--- src/rtl/ca_cmd_assembler.sv ---
// ca_cmd_assembler: host CA command front end.
// Samples the host CA bus and chip-selects on every clock. It assembles one- or two-beat
// commands and queues only complete commands in a small FIFO. Queued commands are presented
// beat-by-beat with valid/ready to the CA distributor.
// Ports:
//   clk, rst          clock, synchronous active-high reset
//   enable            capture enable (FIFO drains regardless)
//   cs_n, ca_raw      host chip-selects (active low) and CA bus
//   ca_out, ca_valid_out, ca_rank_out, ca_last_out, ca_ready_in   beat output handshake
//   overflow_clr      clears overflow_flag
//   fifo_level, cmd_count, drop_count, proto_err_count, overflow_flag   status
module ca_cmd_assembler #(
  parameter int unsigned CA_WIDTH   = 14,
  parameter int unsigned RANK_BITS  = 2,
  parameter int unsigned NUM_CS     = 4,
  parameter int unsigned FIFO_DEPTH = 4,
  parameter int unsigned LVL_W      = $clog2(FIFO_DEPTH + 1)
) (
  input  logic                 clk,
  input  logic                 rst,
  input  logic                 enable,
  input  logic [NUM_CS-1:0]    cs_n,
  input  logic [CA_WIDTH-1:0]  ca_raw,
  output logic [CA_WIDTH-1:0]  ca_out,
  output logic                 ca_valid_out,
  output logic [RANK_BITS-1:0] ca_rank_out,
  output logic                 ca_last_out,
  input  logic                 ca_ready_in,
  input  logic                 overflow_clr,
  output logic [LVL_W-1:0]     fifo_level,
  output logic [31:0]          cmd_count,
  output logic [15:0]          drop_count,
  output logic [15:0]          proto_err_count,
  output logic                 overflow_flag
);

  localparam int unsigned AW = (FIFO_DEPTH > 1) ? $clog2(FIFO_DEPTH) : 1;

  typedef enum logic [0:0] {StIdle, StBeat2} state_e;

  state_e               state_q, state_d;
  logic [CA_WIDTH-1:0]  hold_beat_q, hold_beat_d;
  logic [RANK_BITS-1:0] hold_rank_q, hold_rank_d;

  logic [CA_WIDTH-1:0]  b0_mem   [FIFO_DEPTH];
  logic [CA_WIDTH-1:0]  b1_mem   [FIFO_DEPTH];
  logic [RANK_BITS-1:0] rank_mem [FIFO_DEPTH];
  logic                 len2_mem [FIFO_DEPTH];
  logic [AW-1:0]        wr_ptr_q, rd_ptr_q;
  logic [LVL_W-1:0]     count_q;
  logic                 beat_sel_q;

  logic [31:0] cmd_q;
  logic [15:0] drop_q, err_q;
  logic        ovf_q;

  // Capture decode
  int                   n_low;
  logic [RANK_BITS-1:0] rank_dec;
  logic                 first_eval;
  logic                 push, push_len2;
  logic [CA_WIDTH-1:0]  push_b0, push_b1;
  logic [RANK_BITS-1:0] push_rank;
  logic [1:0]           err_inc;

  always_comb begin
    n_low    = $countones(~cs_n);
    rank_dec = '0;
    for (int i = 0; i < NUM_CS; i++) begin
      if (!cs_n[i]) rank_dec = RANK_BITS'(i);
    end
  end

  always_comb begin
    state_d     = state_q;
    hold_beat_d = hold_beat_q;
    hold_rank_d = hold_rank_q;
    first_eval  = 1'b0;
    push        = 1'b0;
    push_len2   = 1'b0;
    push_b0     = '0;
    push_b1     = '0;
    push_rank   = '0;
    err_inc     = 2'd0;
    if (!enable) begin
      // Partial command silently discarded.
      state_d = StIdle;
    end else begin
      first_eval = 1'b1;
      if (state_q == StBeat2) begin
        state_d = StIdle;
        if (n_low == 0) begin
          push       = 1'b1;
          push_len2  = 1'b1;
          push_b0    = hold_beat_q;
          push_b1    = ca_raw;
          push_rank  = hold_rank_q;
          first_eval = 1'b0;
        end else begin
          // Abort, then re-evaluate this cycle as a fresh first beat.
          err_inc = 2'd1;
        end
      end
      if (first_eval && n_low == 1) begin
        if (ca_raw[1]) begin
          push      = 1'b1;
          push_b0   = ca_raw;
          push_rank = rank_dec;
        end else begin
          state_d     = StBeat2;
          hold_beat_d = ca_raw;
          hold_rank_d = rank_dec;
        end
      end else if (first_eval && n_low > 1) begin
        err_inc = err_inc + 2'd1;
      end
    end
  end

  // Output side
  logic empty, full, xfer, pop, push_ok, drop;
  logic [16:0] err_sum;

  assign empty        = (count_q == '0);
  assign full         = (count_q == LVL_W'(FIFO_DEPTH));
  assign ca_valid_out = !empty;
  assign ca_out       = empty ? '0 : (beat_sel_q ? b1_mem[rd_ptr_q] : b0_mem[rd_ptr_q]);
  assign ca_rank_out  = empty ? '0 : rank_mem[rd_ptr_q];
  assign ca_last_out  = !empty && (!len2_mem[rd_ptr_q] || beat_sel_q);
  assign xfer         = ca_valid_out && ca_ready_in;
  assign pop          = xfer && ca_last_out;
  // A pop in the same cycle frees the slot, so a full FIFO still accepts the push.
  assign push_ok      = push && (!full || pop);
  assign drop         = push && full && !pop;
  assign err_sum      = {1'b0, err_q} + 17'(err_inc);

  always_ff @(posedge clk) begin
    if (rst) begin
      state_q     <= StIdle;
      hold_beat_q <= '0;
      hold_rank_q <= '0;
      wr_ptr_q    <= '0;
      rd_ptr_q    <= '0;
      count_q     <= '0;
      beat_sel_q  <= 1'b0;
      cmd_q       <= '0;
      drop_q      <= '0;
      err_q       <= '0;
      ovf_q       <= 1'b0;
    end else begin
      state_q     <= state_d;
      hold_beat_q <= hold_beat_d;
      hold_rank_q <= hold_rank_d;
      if (push_ok) begin
        b0_mem[wr_ptr_q]   <= push_b0;
        b1_mem[wr_ptr_q]   <= push_b1;
        rank_mem[wr_ptr_q] <= push_rank;
        len2_mem[wr_ptr_q] <= push_len2;
        wr_ptr_q           <= wr_ptr_q + AW'(1);
        cmd_q              <= cmd_q + 32'd1;
      end
      if (xfer) begin
        beat_sel_q <= !ca_last_out;
      end
      if (pop) begin
        rd_ptr_q <= rd_ptr_q + AW'(1);
      end
      if (push_ok && !pop) begin
        count_q <= count_q + LVL_W'(1);
      end else if (pop && !push_ok) begin
        count_q <= count_q - LVL_W'(1);
      end
      if (drop && drop_q != 16'hFFFF) begin
        drop_q <= drop_q + 16'd1;
      end
      err_q <= err_sum[16] ? 16'hFFFF : err_sum[15:0];
      // Set has priority over clear.
      if (drop) begin
        ovf_q <= 1'b1;
      end else if (overflow_clr) begin
        ovf_q <= 1'b0;
      end
    end
  end

  assign fifo_level      = count_q;
  assign cmd_count       = cmd_q;
  assign drop_count      = drop_q;
  assign proto_err_count = err_q;
  assign overflow_flag   = ovf_q;

endmodule

--- config.mk ---
export PLATFORM = ihp-sg13g2
export DESIGN_NAME = ca_cmd_assembler
export DESIGN_NICKNAME = d
export VERILOG_FILES = /design/src/rtl/ca_cmd_assembler.sv
export SDC_FILE = /design/constraint.sdc
export NUM_CORES = 1
export LEC_CHECK = 0
export BUFFER_PORTS_ARGS = -buffer_cell sg13g2_buf_4
export CAP_MARGIN = 0
export CELL_PAD_IN_SITES_DETAIL_PLACEMENT = 1
export CELL_PAD_IN_SITES_GLOBAL_PLACEMENT = 1
export CORE_UTILIZATION = 54
export CTS_BUF_LIST = sg13g2_buf_4
export DETAILED_ROUTE_END_ITERATION = 16
export MAX_ROUTING_LAYER = Metal4
export PLACE_DENSITY_LB_ADDON = 0.1
export SYNTH_ARGS = -nofsm -noshare
export SYNTH_HDL_FRONTEND = slang
export SYNTH_SLANG_ARGS = --single-unit
export TNS_END_PERCENT = 50
--- constraint.sdc ---
create_clock -name clk -period 3 [get_ports clk]
set_input_delay 0.75 -clock clk [delete_from_list [all_inputs] [get_ports clk]]
set_output_delay 0.75 -clock clk [all_outputs]
set_load 0.05 [all_outputs]
# ---- After elaboration in Yosys (flattened, before gate mapping)
# Memory sizes are Yosys's and may differ from the RTL's. A register that Yosys moved wholly into a read port is not among the register bits.
# Cells that the tools add are included.
dict set report op_classes {
  reduce_logical 25
  eq_ne 3
  n_lt_le_gt_ge 1
  n_bitwise 4
  muxes 51
  n_addsub 11
}
# op n
set op_table {}
lappend op_table {{14-bit 2-to-1 mux} 10}
lappend op_table {{2-bit 2-to-1 mux} 20}
lappend op_table {{32-bit by 1-bit adder with 32-bit output, second input constant} 1}
lappend op_table {{32-bit zero test} 1}
lappend op_table {{1-bit 2-to-1 mux} 18}
lappend op_table {{16-bit by 2-bit adder with 17-bit output} 1}
lappend op_table {{16-bit by 1-bit adder with 16-bit output, second input constant} 1}
lappend op_table {{16-bit 2-to-1 mux} 1}
lappend op_table {{16-bit != test, second input constant} 1}
lappend op_table {{1-bit logical AND} 11}
lappend op_table {{2-bit by 1-bit adder with 2-bit output, second input constant} 3}
lappend op_table {{1-bit zero test} 6}
lappend op_table {{3-bit 2-to-1 mux} 2}
lappend op_table {{1-bit by 1-bit adder with 2-bit output} 2}
lappend op_table {{4-bit NOT} 1}
lappend op_table {{2-bit nonzero test} 2}
lappend op_table {{2-bit by 2-bit adder with 3-bit output} 1}
lappend op_table {{3-bit by 1-bit adder with 3-bit output, second input constant} 1}
lappend op_table {{3-bit by 1-bit == test with 1-bit output, second input constant} 1}
lappend op_table {{3-bit == test, second input constant} 1}
lappend op_table {{3-bit by 1-bit greater-than comparator with 1-bit output, second input constant} 1}
lappend op_table {{3-bit zero test} 1}
lappend op_table {{1-bit NOT} 3}
lappend op_table {{3-bit AND reduction} 1}
lappend op_table {{other kinds (3)} 4}
dict set report totals {
  ram_bits 124
  memories 4
  regBits 89
  output_inout_bits 86
  elab_cells 110
  in_bits 23
}
# memory words width rd rd_ports_with_merged_regs write_ports line
set memory_table {}
lappend memory_table {b0_mem 4 14 1 1 1 45} ;# logic [CA_WIDTH-1:0] b0_mem [FIFO_DEPTH];
lappend memory_table {b1_mem 4 14 1 1 1 46} ;# logic [CA_WIDTH-1:0] b1_mem [FIFO_DEPTH];
lappend memory_table {rank_mem 4 2 1 1 1 47} ;# logic [RANK_BITS-1:0] rank_mem [FIFO_DEPTH];
lappend memory_table {len2_mem 4 1 1 1 1 48} ;# logic len2_mem [FIFO_DEPTH];

# ---- Depth between registers and ports, before layout
# Gate-level depths: netlist of run 1.
dict set report logic_depth {
  depth_word 15
  depth_mapped 12
  depth_no_buf 6
}

# ---- Worst setup path after synthesis of run 1
# OpenSTA, ideal clock, no wires.
dict set report synth_timing {
  kind {input port to flip-flop}
  from {input port cs_n[3]}
  to {memory b0_mem[0][1]}
  setup_ns 0.122
  required_time_ns 2.878
  cell_stages 12
  arrival_time_ns 1.912
  path_buffers 6
  setup_slack_ns 0.965
  cell_sequence {buf_8 -> and3_1 -> a22oi_1 -> buf_2 -> a21o_1 -> buf_4 -> a22oi_1 -> buf_2 -> and2_1 -> buf_2 -> buf_8 -> mux2_1}
}
dict set report synth_between {
  elab_chain_len 14
  word_cells_on_any_way 20
  classes_between {2 x add/sub; 1 x eq/ne; 13 x mux; 1 x bitwise; 3 x reduce/logical}
}
# element line
set synth_lines {}
lappend synth_lines {{start, declared} 22} ;# input logic [NUM_CS-1:0] cs_n,
lappend synth_lines {{4-bit NOT *} 67} ;# n_low = $countones(~cs_n);
lappend synth_lines {{1-bit by 1-bit adder with 2-bit output (not written as such) *} 67}
lappend synth_lines {{2-bit by 2-bit adder with 3-bit output (not written as such) *} 67}
lappend synth_lines {{32-bit zero test} 92} ;# if (n_low == 0) begin
lappend synth_lines {{1-bit 2-to-1 mux} 92}
lappend synth_lines {{1-bit 2-to-1 mux} 90} ;# if (state_q == StBeat2) begin
lappend synth_lines {{1-bit 2-to-1 mux} 85} ;# if (!enable) begin
lappend synth_lines {{1-bit logical AND} 104} ;# if (first_eval && n_low == 1) begin
lappend synth_lines {{1-bit 2-to-1 mux} 104}
lappend synth_lines {{1-bit 2-to-1 mux} 85}
lappend synth_lines {{1-bit logical AND} 133} ;# assign push_ok = push && (!full || pop);
lappend synth_lines {{1-bit 2-to-1 mux} 154} ;# if (push_ok) begin
lappend synth_lines {{1-bit 2-to-1 mux} 138} ;# if (rst) begin
lappend synth_lines {{1-bit 2-to-1 mux (not written as such)} 155} ;# b0_mem[wr_ptr_q] <= push_b0;
lappend synth_lines {{end, declared} 45}
# Mark *: on every way between the ends. The rest lies on a longest branch, timed or not. The select of a mux whose other input is x is not followed.

==> results.tsv, run 1 <==
stage	metric	value	unit
status	outcome	finished clean	
floorplan	Die Width	228.2	um
floorplan	# IOs	109	
place	placed cells	1339	
sta	fin crit period	2636	ps
finish	area delta synth->final	18.30	%
critical_path	CP required	2250	ps
clock_network	CTS root buffer	buf_4	
sta	setup violators final	0	
place	number of port buffers	108	
critical_path	CP arrival	1890	ps
clock_network	clock sinks	215	
drt	DRT Wirelength	36740	um
global_route	GRT Resource Usage Total	13.06	%
yosys	Yosys warning total	1	
global_route	first-pass GRT wire length	58860	um
critical_path	setup slack, reg-to-reg	600	ps
sta	Layout Skew	16.98	ps
drt	Metal4 wire len	700	um
finish	Storage cell area	0.01053	sq mm
yosys	Yosys cell types	35	
floorplan	TAP cells	0	
critical_path	worst r2r path cells	8	
finish	fillers	2252	
min_path	Min-Delay Path Depth	2	
finish	fin cells	1411	
power_and_ir_drop	Pwr per Cell Area	248.8	mW/mm^2
floorplan	Die Span Y	228.2	um
critical_path	critical path class	register to output port	
sta	fmax	379.4	MHz
floorplan	Initial Utilization	55.28	%
power_and_ir_drop	Lkg Pwr	771.8	nW
min_path	Hold Crit Endpoint	b0_mem[3][8]$_DFFE_PP_	
finish	layout cell share with drive strength beyond 1	12.69	%
sta	worst-margin pin slew	533.6	ps
sta	unrepaired setup endpoints after global routing	false	
clock_network	latest clock arrival within the worst-skew pair	380	ps
drt	DRC	0	
critical_path	Critical Path Sink Type	output port	
critical_path	crit-path max FO	8	
floorplan	area of the die	0.05209	sq mm
sta	Max-slew headroom	78.72	%
finish	commonest cells after routing, fill and taps aside	215 x dfrbpq_1, 215 x tiehi, 160 x buf_4	
global_route	initial antenna violation count	0	
drt	post-route ant nets	0	
clock_network	clock buffer depth	3	
place	post-DP HPWL	28450	um
yosys	post-synthesis register bit count	215	
sta	crit share post-route	87.85	%
yosys	Avg Synthesized Cell Area	19.88	sq um
clock_network	Reg clk slew, reported paths	50	ps
clock_network	H-tree levels	3	
power_and_ir_drop	Worst VDD drop	3.419	mV
global_route	largest net degree at the start of global routing	9	
clock_network	Post-CTS Setup Inserts	0	
min_path	Min-Delay Startpoint	b0_mem[3][8]$_DFFE_PP_	
min_path	Hold Crit Class	register to register	
drt	wl on Metal2	20740	um
clock_network	CTS Hold Bufs	0	
drt	drt pass-1 iters	4	
critical_path	reg2reg end	b0_mem[1][9]$_DFFE_PP_	
drt	WL Metal3	15290	um
global_route	vias in the first global route	8790	
sta	final setup TNS	0	ps
floorplan	row count	50	
drt	Via density	5.578	
place	gpl congestion	0.6554	
yosys	Seq/Total Area, Yosys	52.24	%
finish	NumNets Final	1412	
drt	wire per inst	26.04	um
clock_network	CTS buffer count	48	
finish	multi-input logic area	0.008344	sq mm
critical_path	startpoint types	register	
sta	Final Hold Fails	0	
finish	Ant. Diodes	0	
global_route	Overflow after GRT	0	
floorplan	Core Area	0.03647	sq mm
clock_network	CTS tree	done	
flow_run	max cap viols	0	
sta	max-fanout violation count	0	
yosys	Mapped Cells	1014	
drt	1st-iter DRT viols	346	
yosys	Netlist Area Pre-Place	0.02016	sq mm
sta	fin. max-slew vios	0	
clock_network	post-CTS sizing	0	
drt	via count	7870	
==> power breakdown <==
group	switching (W)	internal (W)
Clock	0.000706	0.000627
Combinational	0.000357	0.000268
Sequential	0.0000390	0.00394
Total	0.00110	0.00483
==> cells by family (layout without fill, tap and decap cells) <==
| family | count (synthesis) | in the layout | synth area share [%] |
|---|---|---|---|
| AO/OA/AOI/OAI | 154 | 154 | 8.141 |
| other | 1 | 215 | 0.03600 |
| flip-flops | 215 | 215 | 52.24 |
| buffers and inverters | 143 | 326 | 6.336 |
| XOR/XNOR | 18 | 18 | 1.296 |
| multiplexers | 161 | 161 | 17.46 |
| AND/OR/NAND/NOR | 322 | 322 | 14.49 |
==> sequential cells by signal, summed over array words and instances, names as in the netlist, 4 cells and up, named ones only <==
register / flops
proto_err_count: 16
drop_count: 16
b0_mem: 56
b1_mem: 56
hold_beat_q: 13
len2_mem: 4
cmd_count: 32
rank_mem: 8
==> layout make-up <==
class | instances | share of cell area (%)
Clock buffer | 49 | 2.982
Tie cell | 215 | 6.542
Multi-Input combinational cell | 655 | 34.99
Timing Repair Buffer | 201 | 9.547
Inverter | 53 | 1.210
Sequential cell | 215 | 44.16
Clock inverter | 23 | 0.5706
==> synthesized netlist by cell type (all sizes together) <==
cell type	instances	area share, %
or4	7	0.50
o21ai	14	0.63
inv	53	1.4
nand2	30	1.1
nor3	17	0.80
a22oi	17	0.91
and4	14	1.0
xnor2	16	1.2
mux4	30	5.7
nor2	76	2.7
nand2b	16	0.72
buf	90	4.9
or2	1	0.045
a21oi	76	3.5
a221oi	15	1.1
mux2	131	12
nand3	57	2.6
and3	8	0.50
nor4	1	0.054
a21o	32	2.0
nor2b	28	1.3
nand3b	2	0.13
nand4	15	0.81
tiehi	1	0.036
xor2	2	0.14
dfrbpq	215	52
and2	50	2.2
==> per-stage QoR <==
| stage | utilization [%] | cell area, sq um | setup WS, ps | total power [W] | hold slack [ps] |
|---|---|---|---|---|---|
| final | 65.40 | 23850 | 364.5 | 0.005935 | 309.3 |
| after CTS | 65.40 | 23850 | 304.8 | 0.005961 | 309.7 |
| after global placement | 63.07 | 23000 | 345.3 | 0.004642 | 293.3 |
| after floorplan | - | 21710 | 965.4 | 0.004462 | 281.1 |
| after detailed placement | 63.07 | 23000 | 286.6 | 0.004654 | 294.7 |
| after global routing | 65.40 | 23850 | 154.6 | 0.006140 | 326.1 |
==> critical path: stages, from the launching register on <==
cell	delay (ps)
dfrbpq_1	240
buf_1	240
buf_1	210
buf_1	170
buf_1	160
buf_1	170
nand2_1	80
a21oi_1	90
buf_4	160
==> worst max path at each step <==
stage               startpoint                         end  slack [ps]  depth (start not counted)
floorplan              cs_n[3]      b0_mem[0][1]$_DFFE_PP_         970                         12
global placement       cs_n[2]  cmd_count[24]$_SDFFE_PP0P_         350                          9
detailed placement     cs_n[2]      b0_mem[1][9]$_DFFE_PP_         290                          8
CTS                   register                  ca_out[10]         300                          8
global route          register                  ca_out[10]         150                          8
finish                register                  ca_out[10]         360                          8
==> layer usage <==
metal / part of all wire (%) / global-route usage, %
Metal2: 56 / 24.44
Metal3: 42 / 14.32
Metal4: 1.9 / 0.09218
Metal5: 0 / -
No activity file was read; power rests on OpenSTA's default activity.
==> run 2, diff against run 1 <==
--- a/config.mk
+++ b/config.mk
@@ -5,15 +5,16 @@
 export SDC_FILE = /design/constraint.sdc
 export NUM_CORES = 1
 export LEC_CHECK = 0
-export BUFFER_PORTS_ARGS = -buffer_cell sg13g2_buf_4
 export CAP_MARGIN = 0
 export CELL_PAD_IN_SITES_DETAIL_PLACEMENT = 1
 export CELL_PAD_IN_SITES_GLOBAL_PLACEMENT = 1
-export CORE_UTILIZATION = 54
+export CORE_UTILIZATION = 57
 export CTS_BUF_LIST = sg13g2_buf_4
 export DETAILED_ROUTE_END_ITERATION = 16
+export DONT_BUFFER_PORTS = 1
 export MAX_ROUTING_LAYER = Metal4
 export PLACE_DENSITY_LB_ADDON = 0.1
+export REMOVE_ABC_BUFFERS = 1
 export SYNTH_ARGS = -nofsm -noshare
 export SYNTH_HDL_FRONTEND = slang
 export SYNTH_SLANG_ARGS = --single-unit
==> results.tsv, run 2 (same netlist as run 1, synthesis figures left out) <==
stage	metric	value	unit
floorplan	Initial Utilization	58.00	%
finish	layout cell share with drive strength beyond 1	5.267	%
floorplan	Core Area	0.03476	sq mm
floorplan	Die Span Y	223.1	um
drt	wl on Metal2	20870	um
drt	Via density	5.937	
drt	drt pass-1 iters	4	
sta	fin. max-slew vios	0	
place	placed cells	1224	
clock_network	latest clock arrival within the worst-skew pair	380	ps
sta	final setup TNS	0	ps
critical_path	Worst Path Buf+Inv	3	
clock_network	CTS buffer count	48	
finish	fin util	63.84	%
drt	wire per inst	28.88	um
clock_network	CTS root buffer	buf_4	
place	number of port buffers	0	
critical_path	critical path, cell by cell	nor3_1, buf_1, buf_1, a21oi_1, buf_1	
global_route	GRT Resource Usage Total	13.93	%
clock_network	clock buffer depth	3	
sta	Final Hold Fails	0	
finish	Storage cell area	0.01053	sq mm
floorplan	TAP cells	0	
drt	1st-iter DRT viols	298	
finish	fillers	2129	
finish	final non-filler cell area	0.02219	sq mm
sta	final worst slack	401.3	ps
sta	worst-margin pin slew	605.1	ps
drt	post-route ant nets	0	
finish	NumNets Final	1297	
critical_path	CP arrival	1850	ps
drt	DRT Wirelength	37290	um
critical_path	family with the most delay on the worst path	buffers and inverters	
min_path	Hold Crit Class	register to register	
sta	max-fanout violation count	0	
critical_path	Worst path slowest cell	dfrbpq_1	
finish	area delta synth->final	10.07	%
place	placed standard-cell area	0.02137	sq mm
drt	WL Metal3	16200	um
power_and_ir_drop	Worst VDD drop	3.913	mV
finish	Ant. Diodes	0	
finish	fin cells	1291	
critical_path	critical path class	register to output port	
floorplan	Die Width	223.1	um
flow_run	max cap viols	0	
drt	DRC	0	
global_route	first-pass GRT wire length	58740	um
critical_path	crit-path max FO	8	
power_and_ir_drop	Pwr per Cell Area	263.6	mW/mm^2
sta	unrepaired setup endpoints after global routing	false	
floorplan	row count	49	
finish	commonest cells after routing, fill and taps aside	215 x dfrbpq_1, 215 x tiehi, 131 x mux2_1	
floorplan	area of the die	0.04976	sq mm
drt	max layer used	Metal4	
sta	crit share post-route	86.62	%
clock_network	CTS tree	done	
clock_network	post-CTS sizing	0	
finish	multi-input logic area	0.008344	sq mm
sta	fin crit period	2599	ps
place	post-DP HPWL	28500	um
global_route	vias in the first global route	8375	
power_and_ir_drop	Lkg Pwr	756.4	nW
sta	fmax	384.8	MHz
clock_network	CTS Hold Bufs	0	
clock_network	clock sinks	215	
critical_path	Critical Path Sink Type	output port	
critical_path	startpoint types	register	
floorplan	# IOs	109	
global_route	largest net degree at the start of global routing	105	
sta	Layout Skew	17.14	ps
status	outcome	finished clean	
clock_network	H-tree levels	3	
place	pre-CTS setup slack	333.9	ps
drt	Metal4 wire len	218	um
place	gpl congestion	0.6289	
critical_path	CP required	2250	ps
clock_network	Reg clk slew, reported paths	50	ps
sta	Max-slew headroom	75.87	%
global_route	initial antenna violation count	0	
drt	via count	7665	
sta	setup violators final	0	
critical_path	critical path's most frequent cell	buf_1	
clock_network	Post-CTS Setup Inserts	0	
global_route	Overflow after GRT	0	
critical_path	slowest cell delay on critical path	360	ps
-- run 2: cell type report --
type | instances | share of cell area [%]
multi-input cells | 655 | 37.60
repair buffers | 86 | 2.902
clock buffers | 49 | 3.205
tie cells | 215 | 7.031
clock inverters | 18 | 0.4987
inverters | 53 | 1.300
flip-flops and latches | 215 | 47.46
-- run 2: through the flow --
stage / hold slack, ps / power, W
floorplan: 281.1 / 0.004432
global placement: 290.6 / 0.004560
detailed placement: 293.5 / 0.004574
CTS: 309.3 / 0.005862
global route: 327.6 / 0.006038
finish: 307.6 / 0.005850
-- run 2: path summary, 6_finish.rpt --
check	to	depth (start not counted)	slack, ps	start
max reg2reg	b1_mem[3][10]$_DFFE_PP_	7	840	register
max	ca_out[5]	5	400	fifo_level[0]$_SDFFE_PP0P_
min	b0_mem[2][2]$_DFFE_PP_	2	310	b0_mem[2][2]$_DFFE_PP_
min reg2reg	b0_mem[2][2]$_DFFE_PP_	2	310	b0_mem[2][2]$_DFFE_PP_
-- run 2: report_power, final --
| group | switching [W] | internal, W |
|---|---|---|
| clock | 0.000704 | 0.000623 |
| combinational | 0.000300 | 0.000210 |
| sequential | 0.0000749 | 0.00394 |
-- run 2: metal layers --
metal | vias to the layer above | track usage (%)
Metal2 | 3527 | 25.67
Metal1 | 4083 | -
Metal4 | 0 | 0
Metal3 | 55 | 15.66
Metal5 | - | -
-- run 2: worst register-to-register path, delay by kind of cell (launching register included) --
| family | cells | stage delay, ps |
|---|---|---|
| buffers and inverters | 2 | 480 |
| DFF | 1 | 300 |
| AOI/OAI and AO/OA | 2 | 680 |
| and+or+nand+nor | 1 | 170 |
| muxes | 2 | 420 |
